<file path="config.mk">
export PLATFORM = asap7
export DESIGN_NAME = tlp_header_router
export DESIGN_NICKNAME = d
export VERILOG_FILES = /design/src/rtl/tlp_hdr_pkg.sv /design/src/rtl/hdr_fifo.sv /design/src/rtl/tlp_header_router.sv
export SDC_FILE = /design/constraint.sdc
export NUM_CORES = 1
export LEC_CHECK = 0
export BUFFER_PORTS_ARGS = -buffer_cell BUFx2_ASAP7_75t_R
export CAP_MARGIN = 25
export CELL_PAD_IN_SITES_DETAIL_PLACEMENT = 1
export CELL_PAD_IN_SITES_GLOBAL_PLACEMENT = 1
export CORE_MARGIN = 1
export CORE_UTILIZATION = 44
export CORNER = BC
export DETAILED_ROUTE_END_ITERATION = 8
export GPL_TIMING_DRIVEN = 0
export PLACE_DENSITY_LB_ADDON = 0.1
export SYNTH_ARGS = -nofsm -noshare
export SYNTH_HDL_FRONTEND = slang
export SYNTH_HIERARCHICAL = 1
export SYNTH_MINIMUM_KEEP_SIZE = 0
export SYNTH_SLANG_ARGS = --single-unit
</file>
<file path="constraint.sdc">
# times in ps, capacitances in fF
create_clock -name clk -period 224 [get_ports clk]
set_input_delay 11.2 -clock clk [delete_from_list [all_inputs] [get_ports clk]]
set_output_delay 11.2 -clock clk [all_outputs]
set_load 2 [all_outputs]
</file>
<file path="src/rtl/tlp_hdr_pkg.sv">
// ============================================================================
// Module   : tlp_hdr_pkg
// Desc     : Shared codes, field offsets and completion-field helpers for the
//            TLP header router.
// Revision : 1.0 - initial release
// ============================================================================
`default_nettype none

package tlp_hdr_pkg;

  localparam logic [4:0] TYPE_MEM  = 5'b00000;
  localparam logic [4:0] TYPE_IO   = 5'b00010;
  localparam logic [4:0] TYPE_CFG0 = 5'b00100;
  localparam logic [4:0] TYPE_CFG1 = 5'b00101;

  localparam logic [2:0] FMT_CPL  = 3'b000;
  localparam logic [2:0] FMT_CPLD = 3'b010;

  localparam logic [2:0] DEST_ERR = 3'd0;
  localparam logic [2:0] DEST_CFG = 3'd1;
  localparam logic [2:0] DEST_MEM = 3'd2;
  localparam logic [2:0] DEST_IO  = 3'd3;

  localparam logic [2:0] CPL_SC = 3'b000;
  localparam logic [2:0] CPL_UR = 3'b001;

  localparam int REQ_TYPE_LSB = 24;
  localparam int REQ_FMT_LSB  = 29;
  localparam int REQ_FBE_LSB  = 32;
  localparam int REQ_LBE_LSB  = 36;
  localparam int REQ_TAG_LSB  = 40;
  localparam int REQ_RID_LSB  = 48;

  localparam int CPL_FMT_LSB    = 29;
  localparam int CPL_BCNT_LSB   = 32;
  localparam int CPL_STATUS_LSB = 45;
  localparam int CPL_CID_LSB    = 48;
  localparam int CPL_LADDR_LSB  = 64;
  localparam int CPL_TAG_LSB    = 72;
  localparam int CPL_RID_LSB    = 80;

  typedef enum logic [2:0] {
    REQ_MRD = 3'd0,
    REQ_MWR = 3'd1,
    REQ_IO  = 3'd2,
    REQ_CFG = 3'd3,
    REQ_UR  = 3'd4
  } req_kind_t;

  function automatic req_kind_t classify(input logic [2:0] fmt, input logic [4:0] typ);
    classify = REQ_UR;
    if (typ == TYPE_MEM) begin
      if (fmt == 3'b000 || fmt == 3'b001) classify = REQ_MRD;
      else if (fmt == 3'b010 || fmt == 3'b011) classify = REQ_MWR;
    end else if (typ == TYPE_IO) begin
      classify = REQ_IO;
    end else if (typ == TYPE_CFG0 || typ == TYPE_CFG1) begin
      classify = REQ_CFG;
    end
  endfunction

  function automatic logic [1:0] be_lo(input logic [3:0] be);
    if (be[0])      be_lo = 2'd0;
    else if (be[1]) be_lo = 2'd1;
    else if (be[2]) be_lo = 2'd2;
    else if (be[3]) be_lo = 2'd3;
    else            be_lo = 2'd0;
  endfunction

  function automatic logic [1:0] be_hi(input logic [3:0] be);
    if (be[3])      be_hi = 2'd3;
    else if (be[2]) be_hi = 2'd2;
    else if (be[1]) be_hi = 2'd1;
    else            be_hi = 2'd0;
  endfunction

  // A length field of zero encodes 1024 DW; 4096 bytes wraps to 0 in 12 bits.
  function automatic logic [11:0] calc_byte_count(input logic [9:0] len,
                                                   input logic [3:0] fbe,
                                                   input logic [3:0] lbe);
    logic [12:0] dws4;
    logic [12:0] multi;
    logic [11:0] single;
    dws4   = (len == 10'd0) ? 13'd4096 : {1'b0, len, 2'b00};
    single = (fbe == 4'd0) ? 12'd1
                           : ({10'd0, be_hi(fbe)} - {10'd0, be_lo(fbe)} + 12'd1);
    multi  = dws4 - {11'd0, be_lo(fbe)} - (13'd3 - {11'd0, be_hi(lbe)});
    calc_byte_count = (len == 10'd1) ? single : multi[11:0];
  endfunction

  function automatic logic [6:0] calc_lower_addr(input logic       is64,
                                                 input logic [4:0] addr32,
                                                 input logic [4:0] addr64,
                                                 input logic [3:0] fbe);
    calc_lower_addr = {(is64 ? addr64 : addr32), be_lo(fbe)};
  endfunction

endpackage

`default_nettype wire

</file>
<file path="src/rtl/hdr_fifo.sv">
// ============================================================================
// Module   : hdr_fifo
// Desc     : Synchronous FIFO with registered count; head reads as zero when empty.
// Revision : 1.0 - initial release
// ============================================================================
`default_nettype none

module hdr_fifo #(
  parameter int WIDTH = 8,
  parameter int DEPTH = 4
) (
  input  logic                     clk,
  input  logic                     rst,
  input  logic                     push,
  input  logic [WIDTH-1:0]         push_data,
  input  logic                     pop,
  output logic [WIDTH-1:0]         pop_data,
  output logic                     full,
  output logic                     empty,
  output logic [$clog2(DEPTH):0]   count
);

  localparam int                c_AW       = $clog2(DEPTH);
  localparam logic [c_AW:0]     c_FULL_CNT = (c_AW+1)'(DEPTH);
  localparam logic [c_AW:0]     c_CNT_ONE  = (c_AW+1)'(1);
  localparam logic [c_AW-1:0]   c_PTR_ONE  = c_AW'(1);

  logic [WIDTH-1:0] r_mem [DEPTH];
  logic [c_AW-1:0]  r_wr_ptr;
  logic [c_AW-1:0]  r_rd_ptr;
  logic [c_AW:0]    r_count;
  logic             w_push_en;
  logic             w_pop_en;

  assign full      = (r_count == c_FULL_CNT);
  assign empty     = (r_count == '0);
  assign count     = r_count;
  assign w_push_en = push && !full;
  assign w_pop_en  = pop && !empty;
  assign pop_data  = empty ? '0 : r_mem[r_rd_ptr];

  always_ff @(posedge clk or posedge rst) begin
    if (rst) begin
      r_wr_ptr <= '0;
      r_rd_ptr <= '0;
      r_count  <= '0;
    end else begin
      if (w_push_en) r_wr_ptr <= r_wr_ptr + c_PTR_ONE;
      if (w_pop_en)  r_rd_ptr <= r_rd_ptr + c_PTR_ONE;
      case ({w_push_en, w_pop_en})
        2'b10:   r_count <= r_count + c_CNT_ONE;
        2'b01:   r_count <= r_count - c_CNT_ONE;
        default: r_count <= r_count;
      endcase
    end
  end

  always_ff @(posedge clk) begin
    if (w_push_en) r_mem[r_wr_ptr] <= push_data;
  end

endmodule

`default_nettype wire

</file>
<file path="src/rtl/tlp_header_router.sv">
// ============================================================================
// Module   : tlp_header_router
// Desc     : Classifies request TLPs, builds completion headers, queues them.
//            Define HDR_ROUTER_ERR_CNT_EN to add the err_count port.
// Revision : 1.0 - initial release
// ============================================================================
`default_nettype none

module tlp_header_router #(
  parameter int          PAYLOAD_WIDTH = 32,
  parameter int          FIFO_DEPTH    = 4,
  parameter logic [15:0] COMPLETER_ID  = 16'hFFFF
) (
  input  logic                     clk,
  input  logic                     rst,
  input  logic                     in_valid,
  output logic                     in_ready,
  input  logic [127:0]             in_header,
  input  logic [PAYLOAD_WIDTH-1:0] in_payload,
  output logic                     out_valid,
  input  logic                     out_ready,
  output logic [95:0]              out_header,
  output logic [PAYLOAD_WIDTH-1:0] out_payload,
  output logic [2:0]               out_dest
`ifdef HDR_ROUTER_ERR_CNT_EN
  ,
  output logic [15:0]              err_count
`endif
);

  import tlp_hdr_pkg::*;

  localparam int c_ENTRY_W = 3 + PAYLOAD_WIDTH + 96;
  localparam int c_CNT_W   = $clog2(FIFO_DEPTH) + 1;

  req_kind_t              w_kind;
  logic [95:0]            w_cpl_hdr;
  logic [2:0]             w_dest;
  logic                   w_in_fire;
  logic                   w_s_drain;
  logic                   w_fifo_full;
  logic                   w_fifo_empty;
  logic [c_CNT_W-1:0]     w_fifo_count;
  logic [c_ENTRY_W-1:0]   w_head;
  logic                   w_unused_bits;

  logic                   r_s_valid;
  logic [c_ENTRY_W-1:0]   r_s_data;

  assign w_kind = classify(in_header[REQ_FMT_LSB +: 3], in_header[REQ_TYPE_LSB +: 5]);

  always_comb begin
    w_cpl_hdr = '0;
    w_dest    = DEST_ERR;
    w_cpl_hdr[CPL_TAG_LSB +: 8]  = in_header[REQ_TAG_LSB +: 8];
    w_cpl_hdr[CPL_RID_LSB +: 16] = in_header[REQ_RID_LSB +: 16];
    if (w_kind == REQ_UR) begin
      w_cpl_hdr[CPL_STATUS_LSB +: 3] = CPL_UR;
    end else begin
      w_cpl_hdr[9:0]                 = in_header[9:0];
      w_cpl_hdr[28:12]               = in_header[28:12];
      w_cpl_hdr[CPL_FMT_LSB +: 3]    = FMT_CPL;
      w_cpl_hdr[CPL_BCNT_LSB +: 12]  = 12'd4;
      w_cpl_hdr[CPL_STATUS_LSB +: 3] = CPL_SC;
      w_cpl_hdr[CPL_CID_LSB +: 16]   = COMPLETER_ID;
      case (w_kind)
        REQ_MRD: begin
          w_cpl_hdr[CPL_FMT_LSB +: 3]   = FMT_CPLD;
          w_cpl_hdr[CPL_BCNT_LSB +: 12] = calc_byte_count(in_header[9:0],
                                                          in_header[REQ_FBE_LSB +: 4],
                                                          in_header[REQ_LBE_LSB +: 4]);
          w_cpl_hdr[CPL_LADDR_LSB +: 7] = calc_lower_addr(in_header[29],
                                                          in_header[70:66],
                                                          in_header[102:98],
                                                          in_header[REQ_FBE_LSB +: 4]);
          w_dest = DEST_MEM;
        end
        REQ_MWR: w_dest = DEST_MEM;
        REQ_IO:  w_dest = DEST_IO;
        default: w_dest = DEST_CFG;
      endcase
    end
  end

  // Fullness is taken from the registered count, so a pop never frees a slot
  // for a push in the same cycle.
  assign in_ready  = !r_s_valid || !w_fifo_full;
  assign w_in_fire = in_valid && in_ready;
  assign w_s_drain = r_s_valid && !w_fifo_full;

  always_ff @(posedge clk or posedge rst) begin
    if (rst) begin
      r_s_valid <= 1'b0;
      r_s_data  <= '0;
    end else if (w_in_fire) begin
      r_s_valid <= 1'b1;
      r_s_data  <= {w_dest, in_payload, w_cpl_hdr};
    end else if (w_s_drain) begin
      r_s_valid <= 1'b0;
    end
  end

  hdr_fifo #(
    .WIDTH (c_ENTRY_W),
    .DEPTH (FIFO_DEPTH)
  ) u_fifo (
    .clk       (clk),
    .rst       (rst),
    .push      (w_s_drain),
    .push_data (r_s_data),
    .pop       (out_ready),
    .pop_data  (w_head),
    .full      (w_fifo_full),
    .empty     (w_fifo_empty),
    .count     (w_fifo_count)
  );

  assign out_valid = !w_fifo_empty;
  assign {out_dest, out_payload, out_header} = w_head;

`ifdef HDR_ROUTER_ERR_CNT_EN
  logic [15:0] r_err_count;

  always_ff @(posedge clk or posedge rst) begin
    if (rst) begin
      r_err_count <= 16'd0;
    end else if (w_in_fire && (w_kind == REQ_UR) && (r_err_count != 16'hFFFF)) begin
      r_err_count <= r_err_count + 16'd1;
    end
  end

  assign err_count = r_err_count;
`endif

  assign w_unused_bits = ^{in_header[127:103], in_header[97:71], in_header[65:64],
                           in_header[11:10], w_fifo_count};

endmodule

`default_nettype wire

</file>
<file path="asap7_excerpts/config.mk">
# Excerpt of asap7/config.mk
# A value set with ?= is a default, which the design's own settings replace.
export DONT_USE_CELLS          = *x1p*_ASAP7* *xp*_ASAP7*
export DONT_USE_CELLS          += SDF* ICG*
export PLACE_DENSITY ?= 0.60
export MIN_ROUTING_LAYER       ?= M2
export MIN_CLK_ROUTING_LAYER   ?= M4
export MAX_ROUTING_LAYER       ?= M7
</file>
<file path="asap7_excerpts/tech.lef">
# Excerpt of asap7/lef/asap7_tech_1x_201209.lef
LAYER M1
  TYPE ROUTING ;
  DIRECTION VERTICAL ;
  PITCH 0.036 ;
  WIDTH 0.018 ;
END M1
LAYER M2
  TYPE ROUTING ;
  DIRECTION HORIZONTAL ;
  WIDTH 0.018 ;
  PITCH 0.045 0.036 ;
END M2
LAYER M3
  TYPE ROUTING ;
  DIRECTION VERTICAL ;
  PITCH 0.036 ;
  WIDTH 0.018 ;
END M3
LAYER M4
  TYPE ROUTING ;
  DIRECTION HORIZONTAL ;
  PITCH 0.048 ;
  WIDTH 0.024 ;
END M4
LAYER M5
  TYPE ROUTING ;
  DIRECTION VERTICAL ;
  PITCH 0.048 ;
  WIDTH 0.024 ;
END M5
LAYER M6
  TYPE ROUTING ;
  DIRECTION HORIZONTAL ;
  PITCH 0.064 ;
  WIDTH 0.032 ;
END M6
LAYER M7
  TYPE ROUTING ;
  DIRECTION VERTICAL ;
  PITCH 0.064 ;
  WIDTH 0.032 ;
  TYPE ROUTING ;
  DIRECTION VERTICAL ;
END M7
# Excerpt of asap7/lef/asap7sc7p5t_28_R_1x_220121a.lef
SITE asap7sc7p5t
  CLASS CORE ;
  SIZE 0.054 BY 0.270 ;
END asap7sc7p5t
</file>
<file path="asap7_excerpts/setRC.tcl">
# Excerpt of asap7/setRC.tcl
# kohm/um and fF/um, for estimates until the routed wires are extracted.
set_layer_rc -layer M2 -resistance 4.62311E-02 -capacitance 1.84542E-01
set_layer_rc -layer M3 -resistance 3.63251E-02 -capacitance 1.53955E-01
set_layer_rc -layer M4 -resistance 2.03083E-02 -capacitance 1.89434E-01
set_layer_rc -layer M5 -resistance 1.93005E-02 -capacitance 1.71593E-01
set_layer_rc -layer M6 -resistance 1.18619E-02 -capacitance 1.76146E-01
set_layer_rc -layer M7 -resistance 1.25311E-02 -capacitance 1.47030E-01
set_wire_rc -signal -resistance 3.23151E-02 -capacitance 1.73323E-01
set_wire_rc -clock -resistance 5.13971E-02 -capacitance 1.44549E-01
</file>
<file path="asap7_excerpts/cells.lib">
/* Excerpt of the cell library that the flow read, with its values unchanged. Cells: for some kinds
   of gate, the type with the most instances after synthesis (run 1). It also covers part of the
   worst setup path after layout (run 1). Delay tables are given for some arcs of that path. The
   other tables are samples, cut to their first index points. All files have the units and
   conditions of the first. Everything else is left out. */
/* asap7/lib/NLDM/asap7sc7p5t_AO_RVT_FF_nldm_211120.lib.gz */
library (asap7sc7p5t_AO_RVT_FF_nldm_211120) {
  delay_model : table_lookup;
  capacitive_load_unit (1,ff);
  leakage_power_unit : "1pW";
  time_unit : "1ps";
  voltage_unit : "1V";
  nom_temperature : 0;
  nom_voltage : 0.77;
  operating_conditions (PVT_0P77V_0C) {
    process : 1;
    temperature : 0;
    voltage : 0.77;
  }
  cell (AO21x1_ASAP7_75t_R) {
    area : 0.08748;
    leakage_power () {
      value : 82.0151;
    }
    pin (Y) {
      direction : output;
      function : "(A1 * A2) + (B)";
    }
    pin (A1) {
      direction : input;
      capacitance : 0.620008;
    }
    pin (A2) {
      direction : input;
      capacitance : 0.634173;
    }
    pin (B) {
      direction : input;
      capacitance : 0.634463;
    }
  }
}
/* asap7/lib/NLDM/asap7sc7p5t_INVBUF_RVT_FF_nldm_220122.lib.gz */
library (asap7sc7p5t_INVBUF_RVT_FF_nldm_211120) {
  lu_table_template (delay_template_7x7_x1) {
    variable_1 : input_net_transition;
    variable_2 : total_output_net_capacitance;
  }
  cell (BUFx12f_ASAP7_75t_R) {
    area : 0.26244;
    pin (Y) {
      direction : output;
      function : "A";
      timing () {
        related_pin : "A";
        timing_sense : positive_unate;
        timing_type : combinational;
        cell_rise (delay_template_7x7_x1) {
          index_1 ("5, 10, 20, 40, 80, 160, 320");
          index_2 ("5.76, 11.52, 23.04, 46.08, 92.16, 184.32, 368.64");
          values ( \
            "11.7695, 13.6289, 16.8438, 22.693, 33.9706, 56.3319, 100.961", \
            "13.2901, 15.1454, 18.3575, 24.2125, 35.4957, 57.8589, 102.44", \
            "15.7783, 17.655, 20.8807, 26.7487, 38.0435, 60.4112, 105.031", \
            "19.1883, 21.0962, 24.3763, 30.2871, 41.639, 64.019, 108.627", \
            "23.5832, 25.5927, 28.9187, 34.8112, 46.1412, 68.6625, 113.301", \
            "29.0419, 31.2327, 34.75, 40.7354, 52.1633, 74.497, 118.995", \
            "35.1259, 37.5945, 41.4923, 47.8605, 59.261, 81.5759, 126.105" \
          );
        }
      }
    }
    pin (A) {
      direction : input;
      capacitance : 2.60175;
    }
  }
  cell (INVx1_ASAP7_75t_R) {
    area : 0.04374;
    leakage_power () {
      value : 32.6162;
    }
    pin (Y) {
      direction : output;
      function : "!A";
    }
    pin (A) {
      direction : input;
      capacitance : 0.683716;
    }
  }
}
/* asap7/lib/NLDM/asap7sc7p5t_OA_RVT_FF_nldm_211120.lib.gz */
library (asap7sc7p5t_OA_RVT_FF_nldm_211120) {
  lu_table_template (delay_template_7x7_x1) {
    variable_1 : input_net_transition;
    variable_2 : total_output_net_capacitance;
  }
  cell (OA21x2_ASAP7_75t_R) {
    area : 0.10206;
    pin (Y) {
      direction : output;
      function : "(A1 * B) + (A2 * B)";
      timing () {
        related_pin : "A1";
        timing_sense : positive_unate;
        timing_type : combinational;
        cell_fall (delay_template_7x7_x1) {
          index_1 ("5, 10, 20, 40, 80, 160, 320");
          index_2 ("1.44, 2.88, 5.76, 11.52, 23.04, 46.08, 92.16");
          values ( \
            "16.9888, 19.4744, 23.5925, 30.8285, 44.4644, 71.2803, 124.764", \
            "18.0556, 20.5361, 24.6566, 31.9028, 45.534, 72.3642, 125.871", \
            "20.2547, 22.7275, 26.8179, 34.0033, 47.6281, 74.5127, 127.923", \
            "23.7309, 26.284, 30.5035, 37.8566, 51.5199, 78.3427, 131.831", \
            "29.0106, 31.7012, 36.047, 43.5237, 57.2979, 84.1206, 137.581", \
            "36.7434, 39.6477, 44.2654, 51.9074, 65.7758, 92.7177, 146.326", \
            "48.0763, 51.3305, 56.2412, 64.256, 78.4745, 105.434, 158.912" \
          );
        }
      }
    }
    pin (A1) {
      direction : input;
      capacitance : 0.618357;
    }
    pin (A2) {
      direction : input;
      capacitance : 0.64849;
    }
    pin (B) {
      direction : input;
      capacitance : 0.636321;
    }
  }
}
/* asap7/lib/NLDM/asap7sc7p5t_SIMPLE_RVT_FF_nldm_211120.lib.gz */
library (asap7sc7p5t_SIMPLE_RVT_FF_nldm_250407) {
  lu_table_template (delay_template_7x7) {
    variable_1 : input_net_transition;
    variable_2 : total_output_net_capacitance;
  }
  cell (NAND2x1_ASAP7_75t_R) {
    area : 0.08748;
    cell_leakage_power : 73.0228;
    leakage_power () {
      value : 73.0228;
    }
    pin (Y) {
      direction : output;
      function : "(!A) + (!B)";
      timing () {
        related_pin : "A";
        timing_sense : negative_unate;
        timing_type : combinational;
        cell_fall (delay_template_7x7) {
          index_1 ("5, 10, 20, 40, 80, 160, 320");
          index_2 ("0.72, 1.44, 2.88, 5.76, 11.52, 23.04, 46.08");
          values ( \
            "5.66927, 7.16922, 10.1039, 15.9125, 27.5107, 50.6501, 96.9405", \
            "6.52672, 8.19198, 11.166, 17.006, 28.6087, 51.7564, 98.1068", \
            "7.63134, 9.55224, 12.9468, 19.0134, 30.6546, 53.8143, 100.117", \
            "8.94421, 11.3913, 15.4823, 22.4075, 34.6387, 57.8623, 104.193", \
            "9.953, 13.2663, 18.6856, 27.2252, 41.2865, 65.868, 112.31", \
            "9.6086, 14.2916, 21.6946, 33.1222, 50.7565, 79.1378, 128.274", \
            "6.20106, 12.6839, 22.9249, 38.5928, 61.92, 97.5273, 154.559" \
          );
        }
      }
    }
    pin (A) {
      direction : input;
      capacitance : 1.07898;
    }
    pin (B) {
      direction : input;
      capacitance : 1.08055;
    }
  }
  cell (NOR2x1_ASAP7_75t_R) {
    area : 0.08748;
    cell_leakage_power : 45.8729;
    leakage_power () {
      value : 45.8729;
    }
    pin (Y) {
      direction : output;
      function : "(!A * !B)";
    }
    pin (A) {
      direction : input;
      capacitance : 1.08944;
    }
    pin (B) {
      direction : input;
      capacitance : 1.10419;
    }
  }
}
/* asap7/lib/NLDM/asap7sc7p5t_SEQ_RVT_FF_nldm_220123.lib */
library (asap7sc7p5t_SEQ_RVT_FF_nldm_220123) {
  power_lut_template (passive_power_template_7x1) {
    variable_1 : input_transition_time;
  }
  cell (DFFHQNx1_ASAP7_75t_R) {
    area : 0.2916;
    leakage_power () {
      value : 150.698;
    }
    pin (QN) {
      direction : output;
      function : "IQN";
    }
    pin (CLK) {
      direction : input;
      capacitance : 0.52201;
      internal_power () {
        when : "(!D * !QN)";
        fall_power (passive_power_template_7x1) {
          index_1 ("5, 10, 20");
          values ( \
            "0.729938, 0.724046, 0.718802" \
          );
        }
      }
    }
    pin (D) {
      direction : input;
      capacitance : 0.62135;
    }
    ff (IQN,IQNN) {
      clocked_on : "CLK";
      next_state : "!D";
    }
  }
}
</file>
Word level (Yosys, flattened, before mapping)
Memory sizes are Yosys's and may differ from the RTL's.
Index checks and enable logic that the tools add are counted.
{"block": "totals", "reg_bits": 135, "mem_bits_rw": 508, "in_bits": 164, "mem_count": 1}
{"memory": "u_fifo.r_mem", "words": 4, "word_bits": 127, "read_ports": 1, "rd_clocked_by_memory_dff": 0, "wr": 1, "line_no": "hdr_fifo.sv:28", "text": "logic [WIDTH-1:0] r_mem [DEPTH];"}
{"block": "op_classes", "add_sub_neg": 9, "n_eq_ne": 13, "mux": 39, "n_reduce_logical": 20}
{"op": "$mux W131", "n": 1}
{"op": "$mux W12", "n": 3}
{"op": "$mux W32", "n": 1}
{"op": "$mux W2", "n": 15}
{"op": "$mux W23", "n": 1}
{"op": "$mux W15", "n": 1}
{"op": "$mux W3", "n": 5}
{"op": "$sub A12 B12 Y12", "n": 1}
{"op": "$sub A12 B2 Y12", "n": 1}
{"op": "$eq A10 B1 Y1 const B", "n": 1}
{"op": "$eq A5 B3 Y1 const B", "n": 2}
{"op": "$logic_not A10 Y1", "n": 1}
{"op": "$mux W10", "n": 1}
{"op": "$eq A3 B2 Y1 const B", "n": 3}
{"op": "$logic_not A3 Y1", "n": 3}
{"op": "$mux W1", "n": 7}
{"op": "$mux W7", "n": 1}
{"op": "$eq A3 B1 Y1 const B", "n": 2}
{"op": "$eq A3 B3 Y1 const B", "n": 2}
{"op": "$pmux W3 S2", "n": 1}
{"op": "$eq A5 B2 Y1 const B", "n": 1}
{"op": "$logic_not A5 Y1", "n": 1}
{"op": "$mux W5", "n": 1}
{"op": "$add A2 B1 Y2 const B", "n": 2}
{"op": "other kinds (14)", "n": 23}

Logic depth before layout (Yosys ltp)
Gate-level depths: netlist (run 1).
{"block": "depth", "ltp_word": 14, "ltp_mapped": 11, "mapped_depth_nobuf": 9}

By module
The synthesis (run 1) kept the hierarchy.
{"mod": "hdr_fifo", "instances": 1, "cells_each": 2773, "area_each_um2": 352.923, "seq_area_each_um2": 155.452}
{"mod": "tlp_header_router", "instances": 1, "cells_each": 497, "area_each_um2": 73.148, "seq_area_each_um2": 40.182}

Least setup slack after synthesis (run 1)
Ideal clock, no wire load.
{"block": "synth_path", "path_kind": "flip-flop to flip-flop", "start": "register u_fifo.r_count[0], in the netlist u_fifo/count[0]", "end": "memory u_fifo/r_mem[0][97] (netlist bit)", "setup_ps": 15.2, "arrival_ps": 231.6, "slack_ps": -22.7, "path_stages_with_launch": 11, "n_path_buf": 3, "cell_sequence": "DFFASRHQNx1 AND2x2 AND2x2 NOR2x1 AND2x2 OA211x2 BUFx3 BUFx6f BUFx3 NOR2x1 AO21x1"}
{"block": "synth_via", "elab_chain_cells": 6}
{"item": "start: declaration", "line_no": "hdr_fifo.sv:31", "text": "logic [c_AW:0] r_count;"}
{"item": "start signal: assignment", "line_no": "hdr_fifo.sv:51", "text": "2'b10: r_count <= r_count + c_CNT_ONE;"}
{"item": "start signal: assignment", "line_no": "hdr_fifo.sv:52", "text": "2'b01: r_count <= r_count - c_CNT_ONE;"}
{"item": "start signal: assignment", "line_no": "hdr_fifo.sv:53", "text": "default: r_count <= r_count;"}
{"item": "$eq A3 B3 Y1", "line_no": "hdr_fifo.sv:35", "text": "assign full = (r_count == c_FULL_CNT);"}
{"item": "via w_fifo_full", "line_no": "tlp_header_router.sv:41", "text": "logic w_fifo_full;"}
{"item": "$logic_not A1 Y1", "line_no": "tlp_header_router.sv:89", "text": "assign w_s_drain = r_s_valid && !w_fifo_full;"}
{"item": "$logic_and A1 B1 Y1", "line_no": "tlp_header_router.sv:89"}
{"item": "via w_s_drain", "line_no": "tlp_header_router.sv:40", "text": "logic w_s_drain;"}
{"item": "$logic_and A1 B1 Y1", "line_no": "hdr_fifo.sv:38", "text": "assign w_push_en = push && !full;"}
{"item": "$mux W1", "line_no": "hdr_fifo.sv:59", "text": "if (w_push_en) r_mem[r_wr_ptr] <= push_data;"}
{"item": "$mux W1 (implied by the code)", "line_no": "hdr_fifo.sv:59"}
{"item": "end: declaration", "line_no": "hdr_fifo.sv:28"}
The timed path passes the listed nets, and every way through them passes these cells.

Final worst setup path (run 1)
{"block": "layout_path", "start": "register u_fifo.r_rd_ptr[0]", "end": "output port out_header[72]"}
{"block": "layout_via", "elab_chain_cells": 2}
{"item": "start: declaration", "line_no": "hdr_fifo.sv:30", "text": "logic [c_AW-1:0] r_rd_ptr;"}
{"item": "start signal: assignment", "line_no": "hdr_fifo.sv:49", "text": "if (w_pop_en) r_rd_ptr <= r_rd_ptr + c_PTR_ONE;"}
{"item": "$mem_v2 Z4 W127"}
{"item": "$mux W131", "line_no": "hdr_fifo.sv:40", "text": "assign pop_data = empty ? '0 : r_mem[r_rd_ptr];"}
{"item": "end: declaration", "line_no": "tlp_header_router.sv:22", "text": "output logic [95:0] out_header,"}
No other way between the ends.

Use of the excerpt's cells after synthesis (run 1)
{"cell": "DFFHQNx1", "n": 524, "total_area_um2": 152.798}
{"cell": "AO21x1", "n": 476, "total_area_um2": 41.640}
{"cell": "NOR2x1", "n": 399, "total_area_um2": 34.905}
{"cell": "INVx1", "n": 395, "total_area_um2": 17.277}
{"cell": "NAND2x1", "n": 272, "total_area_um2": 23.795}
{"cell": "OA21x2", "n": 197, "total_area_um2": 20.106}
{"cell": "other types (30)", "n": 1007, "total_area_um2": 135.550}
{"cell": "total", "n": 3270, "total_area_um2": 426.071}

Worst setup path after layout (run 1), arc by arc
With extracted wires. A load is pins plus wire; the timer also models wire resistance, so a delay can differ from the table's value at that load.
{"block": "layout_launch", "path_kind": "flip-flop to output port", "launch_clk_at_ps": 71.4}
{"cell": "DFFASRHQNx1", "arc": "CLK->QN", "edge_in_out": "rise->rise", "wire_delay_in_ps": 0.0, "input_slew_ps": 16.1, "output_load_fF": 2.68, "cell_delay_ps": 48.5}
{"cell": "BUFx6f", "arc": "A->Y", "edge_in_out": "rise->rise", "wire_delay_in_ps": 0.6, "input_slew_ps": 26.6, "output_load_fF": 14.24, "cell_delay_ps": 21.0}
{"cell": "BUFx12f", "arc": "A->Y", "edge_in_out": "rise->rise", "wire_delay_in_ps": 3.5, "input_slew_ps": 22.0, "output_load_fF": 13.53, "cell_delay_ps": 15.8}
{"cell": "BUFx6f", "arc": "A->Y", "edge_in_out": "rise->rise", "wire_delay_in_ps": 9.6, "input_slew_ps": 32.3, "output_load_fF": 2.81, "cell_delay_ps": 17.3}
{"cell": "BUFx12f", "arc": "A->Y", "edge_in_out": "rise->rise", "wire_delay_in_ps": 0.3, "input_slew_ps": 7.1, "output_load_fF": 6.33, "cell_delay_ps": 12.5}
{"cell": "NAND2x1", "arc": "A->Y", "edge_in_out": "rise->fall", "wire_delay_in_ps": 0.5, "input_slew_ps": 7.6, "output_load_fF": 0.51, "cell_delay_ps": 5.6}
{"cell": "OA211x2", "arc": "B->Y", "edge_in_out": "fall->fall", "wire_delay_in_ps": 0.0, "input_slew_ps": 8.8, "output_load_fF": 0.68, "cell_delay_ps": 25.2}
{"cell": "OA21x2", "arc": "A1->Y", "edge_in_out": "fall->fall", "wire_delay_in_ps": 0.0, "input_slew_ps": 9.2, "output_load_fF": 1.17, "cell_delay_ps": 17.4}
{"cell": "BUFx3", "arc": "A->Y", "edge_in_out": "fall->fall", "wire_delay_in_ps": 0.1, "input_slew_ps": 7.3, "output_load_fF": 2.37, "cell_delay_ps": 13.9}
{"block": "layout_path_end", "arrival_ps": 263.5, "t_required_ps": 212.8, "slack_ps": -50.7}

==> impl_metrics.toml, run 1 <==
[detailed_routing]
ant_nets = 0
viasPerCell = 7.19
wl_mm = 11.9
vias = 32000
wl_per_cell_um = 2.67
dr.first_iter.drc_count = 812
drc = 0
detail_route.first_pass.iterations = 4

[sta]
rsz0062_at_grt = "true"
worstMarginPinSlew_ps = 111
fin_crit_sh_pct = 123
post-route-min-period_ps = 275
hold_ws_ps = 5.96
max_freq_mhz = 3640
fin_skew_ps = 6.20
maxSlewViolCount = 0
hold_viol = 0
setup_ws_ps = -50.7
setup_viol = 723
max-slew-margin-rel_pct = 65.3

[synthesis]
synth-seq-area-share_pct = 45.9
ys_ff_latch = 637
post-synth-top-area-cell = "DFFHQNx1"
synth_top_area_share_pct = 35.9
netlist_area_um2 = 426
yosys_warnings = 33
synth_cell_type_count = 36
synth.top_cells.by_count = "524 x DFFHQNx1, 476 x AO21x1, 399 x NOR2x1, 395 x INVx1, 272 x NAND2x1"
synthFlopType = "DFFHQNx1"
synth_cells = 3270
synth_most_common_cell = "DFFHQNx1"
synthArstFlopShare_pct = 17.7
synthTopCellsByArea = "DFFHQNx1 36%, DFFASRHQNx1 10%, AO21x1 9.8%, NOR2x1 8.2%, OA211x2 7.4%"
syn_area_per_cell_um2 = 0.130

[critical_path]
ff2ff_setup_slack_ps = -31
path_max_fanout = 8
r2r-start = "u_fifo/count[1]"
worst-r2r-cell-count = 10
regToRegEndpoint = "u_fifo/r_mem[0][20]"
worst_ep_required_time_ps = 213
path_class = "flop to output pin"
cp_data_arrival_time_ps = 263
startpoint = "u_fifo/r_rd_ptr[0]"
end_kind = "output pin"
crit_end = "out_header[72]"
cp-start-kind = "flop"

[power_and_ir_drop]
p_leak_nw = 310
ir_worst_vdd_mv = 12.6
powerDensity_nw_per_um2 = 46300

[clock_network]
clkLatencyLatePin_ps = 71
cts_buffers = 35
cts.sinks = 637
cts_tree = "done"
cts-root-buf = "BUFx8"
cts_buffer_depth = 3
h-tree-depth = 2
clkTransAtPathRegs_ps = 20

[layout]
syn_to_final_growth_pct = 21.4
fin_cells = 4450
antenna_cells = 0
fin_nets = 4304
drive_gt1_share_pct = 38.9

[floorplanning]
die_y_um = 33.1
die_x_um = 33.1
ios = 297
num_rows = 114
core-area_um2 = 956
start_util_pct = 44.6
die_area_um2 = 1100

[placed_design]
place_hpwl_mm = 8.11
place_congestion = 0.567
dp.cells = 3952
io_buffers = 237

[status]
status = "complete, but fails checks"
failed_checks = "negative setup slack"

[global_routing]
grt_first_pass_wirelength_mm = 17.7
grt_max_degree = 39
gr-total-overflow = 0
grt_pass1_vias = 31000
gr-usage-all-layers_pct = 12.7

[min_path]
min_path_type = "input pin to async pin"

[flow_run]
maxCapViolCount = 0
worst min path at each step:
stage | cells past startpoint | endpoint | from
after detailed placement | 2 | r_s_data[13] | in_header[13]
after CTS | 6 | r_s_data[65] | in_header[34]
after global routing | 6 | r_s_data[64] | in_header[35]
after global placement | 2 | r_s_data[18] | in_header[18]
after floorplan | 1 | u_fifo/count[0] | rst
final | 7 | r_s_data[124] | rst
repair_timing:
| item | in CTS | in global routing |
|---|---|---|
| setup buffers | 9 | 6 |
| gates cloned | 4 | 0 |
| gates resized for setup | 229 | 49 |
| hold buffers | 422 | 0 |
| endpoints found under the setup margin | 736 | 743 |
| endpoints found under the hold margin | 221 | 0 |
| pin swaps | 2 | 3 |
per-stage QoR:
| stage | power [W] | cell area (µm²) | utilization [%] | worst slack [ps] | setup TNS, ps |
|---|---|---|---|---|---|
| final | 0.0240 | 517 | 54.1 | -50.7 | -16367 |
| after global routing | 0.0247 | 517 | 54.1 | -57.9 | -19420 |
| after CTS | 0.0239 | 517 | 54.1 | -49.9 | -13241 |
| after detailed placement | 0.0199 | 464 | 48.5 | -36.7 | -19001 |
| after global placement | 0.0197 | 462 | 48.4 | -74.4 | -25070 |
| after floorplan | 0.0175 | 437 | - | -7.59 | -1772 |
power by group:
group / switching, W / internal (W) / leakage (nW)
sequential: 0.00126 / 0.00709 / 96.0
combinational: 0.00593 / 0.00640 / 200
clock: 0.00155 / 0.00172 / 14.0
total: 0.00874 / 0.0152 / 310
registers in the layout, summed over array words and instances (netlist names):
register / count
u_fifo/r_wr_ptr: 2
r_s_valid: 1
u_fifo/r_mem: 524
r_s_data: 105
u_fifo/count: 3
u_fifo/r_rd_ptr: 2
cells by family (layout without fill, tap and decap cells):
logic type / Yosys count / count (layout) / share of synthesized area [%]
other: 3 / 157 / 0.0308
DFF: 637 / 637 / 45.9
and+or+nand+nor: 775 / 775 / 16.0
adders and majority gates: 1 / 1 / 0.0479
buffers and inverters: 653 / 1393 / 8.89
xor gates and xnor gates: 14 / 14 / 0.527
AOI/OAI and AO/OA: 1187 / 1187 / 28.5
layout by cell type, fill, tap and decap left out, drive strengths merged, types with 2 or more instances in the layout:
| cell | n |
|---|---|
| AND2 | 6 |
| AND3 | 6 |
| AO21 | 535 |
| AO22 | 31 |
| AO32 | 3 |
| AOI21 | 137 |
| BUF | 986 |
| DFFASRHQN | 113 |
| DFFHQN | 524 |
| INV | 407 |
| NAND2 | 273 |
| NOR2 | 400 |
| NOR3 | 3 |
| OA21 | 197 |
| OA211 | 270 |
| OAI21 | 4 |
| OAI22 | 9 |
| OR2 | 66 |
| OR3 | 13 |
| OR4 | 6 |
| OR5 | 2 |
| TIEHI | 113 |
| TIELO | 44 |
| XNOR2 | 12 |
| XOR2 | 2 |
layer usage:
layer	global-route usage [%]	part of all wire, %	wire length (µm)	vias up
M1	-	-	-	12300
M2	29.0	39	4700	18000
M3	27.6	51	6050	1470
M4	2.52	6.9	823	234
M5	2.38	2.8	328	4
M6	0	0	0	0
M7	0	0	0	-
critical path: stages, from the launching register on:
cell,delay (ps)
DFFASRHQNx1,48
BUFx6f,21
BUFx12f,16
BUFx6f,17
BUFx12f,12
NAND2x1,6
OA211x2,25
OA21x2,17
BUFx3,14
area by class of cell:
class / count / area, µm²
Clock buffer: 51 / 13.6
Fill cell: 6714 / 439
Multi-Input combinational cell: 1977 / 193
Timing Repair Buffer: 682 / 52.4
Tie cell: 157 / 6.87
Sequential cell: 637 / 196
Inverter: 396 / 17.4
Buffer: 253 / 29.2
Tap cell: 286 / 8.34
Clock inverter: 11 / 0.831
No activity file was read; power rests on OpenSTA's default activity.
==> run 2: changes to the inputs <==
--- a/config.mk
+++ b/config.mk
@@ -10,6 +10,7 @@
 export CELL_PAD_IN_SITES_DETAIL_PLACEMENT = 1
 export CELL_PAD_IN_SITES_GLOBAL_PLACEMENT = 1
+export CORE_ASPECT_RATIO = 1.4
 export CORE_MARGIN = 1
-export CORE_UTILIZATION = 44
+export CORE_UTILIZATION = 48
 export CORNER = BC
 export DETAILED_ROUTE_END_ITERATION = 8
==> constraint.sdc (replaced) <==
# times in ps, capacitances in fF
create_clock -name clk -period 298 [get_ports clk]
set_input_delay 59.6 -clock clk [delete_from_list [all_inputs] [get_ports clk]]
set_output_delay 59.6 -clock clk [all_outputs]
set_load 2 [all_outputs]
==> run 2 against run 1 <==
Compared with the run above:
- the flow still finishes with violations (negative setup slack)
- hold slack worse by 0.18 ps
- largest cell class unchanged
- largest power group unchanged
- count of clock-buffer cells in the layout decreased by 10
- first-iteration DRC count is 15% lower
- register-to-register slack improved by 56 ps
==> impl_metrics.toml, run 2 (same netlist as run 1, synthesis figures left out) <==
[clock_network]
cts_buffers = 31
cts-root-buf = "BUFx8"
cts_buffer_depth = 3
clkLatencyLatePin_ps = 81
h-tree-depth = 1
cts.sinks = 637
clkTransAtPathRegs_ps = 18
cts_tree = "done"

[power_and_ir_drop]
clockPowerShare_pct = 13.2
seq_power_share_pct = 35.0
internal-power_w = 0.0113
switchingPower_w = 0.00658
finalPower_w = 0.0179
combinationalPowerShare_pct = 51.8
sw_frac_of_total_pct = 36.8
ir_worst_vdd_mv = 9.50
powerDensity_nw_per_um2 = 36300
p_leak_nw = 292

[placed_design]
pre_cts_ws_ps = -7.95
place_hpwl_mm = 8.04
place_congestion = 0.588
io_buffers = 237

[detailed_routing]
wl_m2_mm = 4.10
vias = 30400
wl_mm = 11.3
detail_route.first_pass.iterations = 5
dr.first_iter.drc_count = 689
route.m3.wl_mm = 6.13
ant_nets = 0
viasPerCell = 7.29
wl_m4_um = 717
wl_per_cell_um = 2.70
drc = 0

[layout]
final_common_cell = "DFFHQNx1"
fin_nets = 3984
top_register = "u_fifo/r_mem"
largest_register_ffs = 524
post-route-util_pct = 55.9
antenna_cells = 0
final_cell_mix = "524 x DFFHQNx1, 476 x AO21x1, 399 x NOR2x1"
drive_gt1_share_pct = 33.7
syn_to_final_growth_pct = 15.7

[critical_path]
end_kind = "output pin"
critical-path-slowest-cell = "DFFASRHQNx1"
cp-start-kind = "flop"
cp.depth = 7
worst_ep_required_time_ps = 238
ff2ff_setup_slack_ps = 25
r2r-start = "u_fifo/count[2]"
path_max_fanout = 8
path_class = "flop to output pin"
crit_chain = "BUFx6f, INVx6, BUFx12f, BUFx12f, OA211x2, OA21x2, BUFx3"
max_stage_delay_ps = 47
cp_data_arrival_time_ps = 266
regToRegEndpoint = "u_fifo/r_mem[2][117]"
worst-r2r-cell-count = 11
worst_path_dominant_cell_family = "buffers and inverters"
critical_path_buf_inv_count = 5
cpMostUsedCell = "BUFx12f"

[global_routing]
grt_first_pass_wirelength_mm = 16.7
gr-usage-all-layers_pct = 13.1
grt_pass1_vias = 29900
grt_max_degree = 55
gr-total-overflow = 0

[status]
failed_checks = "negative setup slack"
status = "complete, but fails checks"

[sta]
setup_ws_ps = -27.8
fin_skew_ps = 10.4
maxSlewViolCount = 0
max-slew-margin-rel_pct = 65.8
post-route-min-period_ps = 326
worstMarginPinSlew_ps = 109
hold_viol = 0
max_freq_mhz = 3070
setup_viol = 131
fin_crit_sh_pct = 109
rsz0062_at_grt = "true"

[floorplanning]
die_area_um2 = 1010
num_rows = 130
ios = 297
die_x_um = 27.2
start_util_pct = 48.3
die_y_um = 37.3
core-area_um2 = 881

[flow_run]
maxCapViolCount = 0

[min_path]
min_path_type = "input pin to async pin"
[run 2: changes by cell type in the layout (fill, tap and decap cells not counted), sizes merged]
cell | before | now
BUF | 986 | 660
CKINVDC | 0 | 1
INV | 407 | 411
[run 2: cell type report]
cell class | instances | area [µm²]
clock buffers | 41 | 12.0
tie cells | 157 | 6.87
plain buffers | 256 | 27.2
inverters | 396 | 17.5
repair buffers | 363 | 30.2
well taps | 326 | 9.51
fillers | 6127 | 388
clock inverters | 16 | 1.68
flip-flops and latches | 637 | 196
multi-input cells | 1977 | 193
[run 2: worst min-delay path, cell delays in order]
cell   delay (ps)
BUFx2          11
BUFx2          16
INVx1          22
[run 2: layer usage]
layer  vias to the layer above  track usage, %  part of all wire [%]
M1                       11700               -                     -
M2                       17100            27.9                    36
M3                        1361            30.4                    54
M4                         223            1.96                   6.4
M5                           2            2.45                   2.7
M6                           0               0                     0
M7                           -               0                     0
[run 2: metrics by stage]
| step | instance area, µm² | setup TNS (ps) | cells | hold slack [ps] |
|---|---|---|---|---|
| after CTS | 490 | -3395 | 4162 | 0.0640 |
| after global placement | 460 | -4851 | 3987 | 38.5 |
| after detailed placement | 461 | -321 | 3992 | 38.7 |
| final | 493 | -2990 | 4169 | 5.78 |
| after floorplan | 433 | 0 | 3424 | 36.9 |
| after global routing | 493 | -4295 | 4169 | 0.317 |
[run 2: worst max path at each step]
stage | start | end | slack (ps)
5_1_grt | u_fifo/r_rd_ptr[1] | out_header[45] | -37
4_1_cts | u_fifo/r_rd_ptr[0] | out_dest[1] | -28
6_report | u_fifo/r_rd_ptr[1] | out_header[45] | -28
3_5_place_dp | u_fifo/count[0] | out_header[95] | -8
3_3_place_gp | rst | r_s_data[103] | -51
2_1_floorplan | rst | r_s_data[0] | 43
[run 2: what timing repair did]
item                                   in CTS  in global routing
endpoints found under the hold margin      85                  0
resized for setup                         239                 74
cloned                                      9                  6
setup buffers                              11                  2
hold buffers                               93                  0
pin swaps                                  33                 11
setup endpoints to repair                 132                132
[run 2: power by group through the flow]
stage / Clock (W) / Sequential, W / Combinational (W)
6_report: 0.00236 / 0.00627 / 0.00927
5_1_grt: 0.00247 / 0.00633 / 0.00964
4_1_cts: 0.00238 / 0.00627 / 0.00908
3_5_place_dp: 0 / 0.00639 / 0.00844
3_3_place_gp: 0 / 0.00636 / 0.00831
2_1_floorplan: 0 / 0.00629 / 0.00672
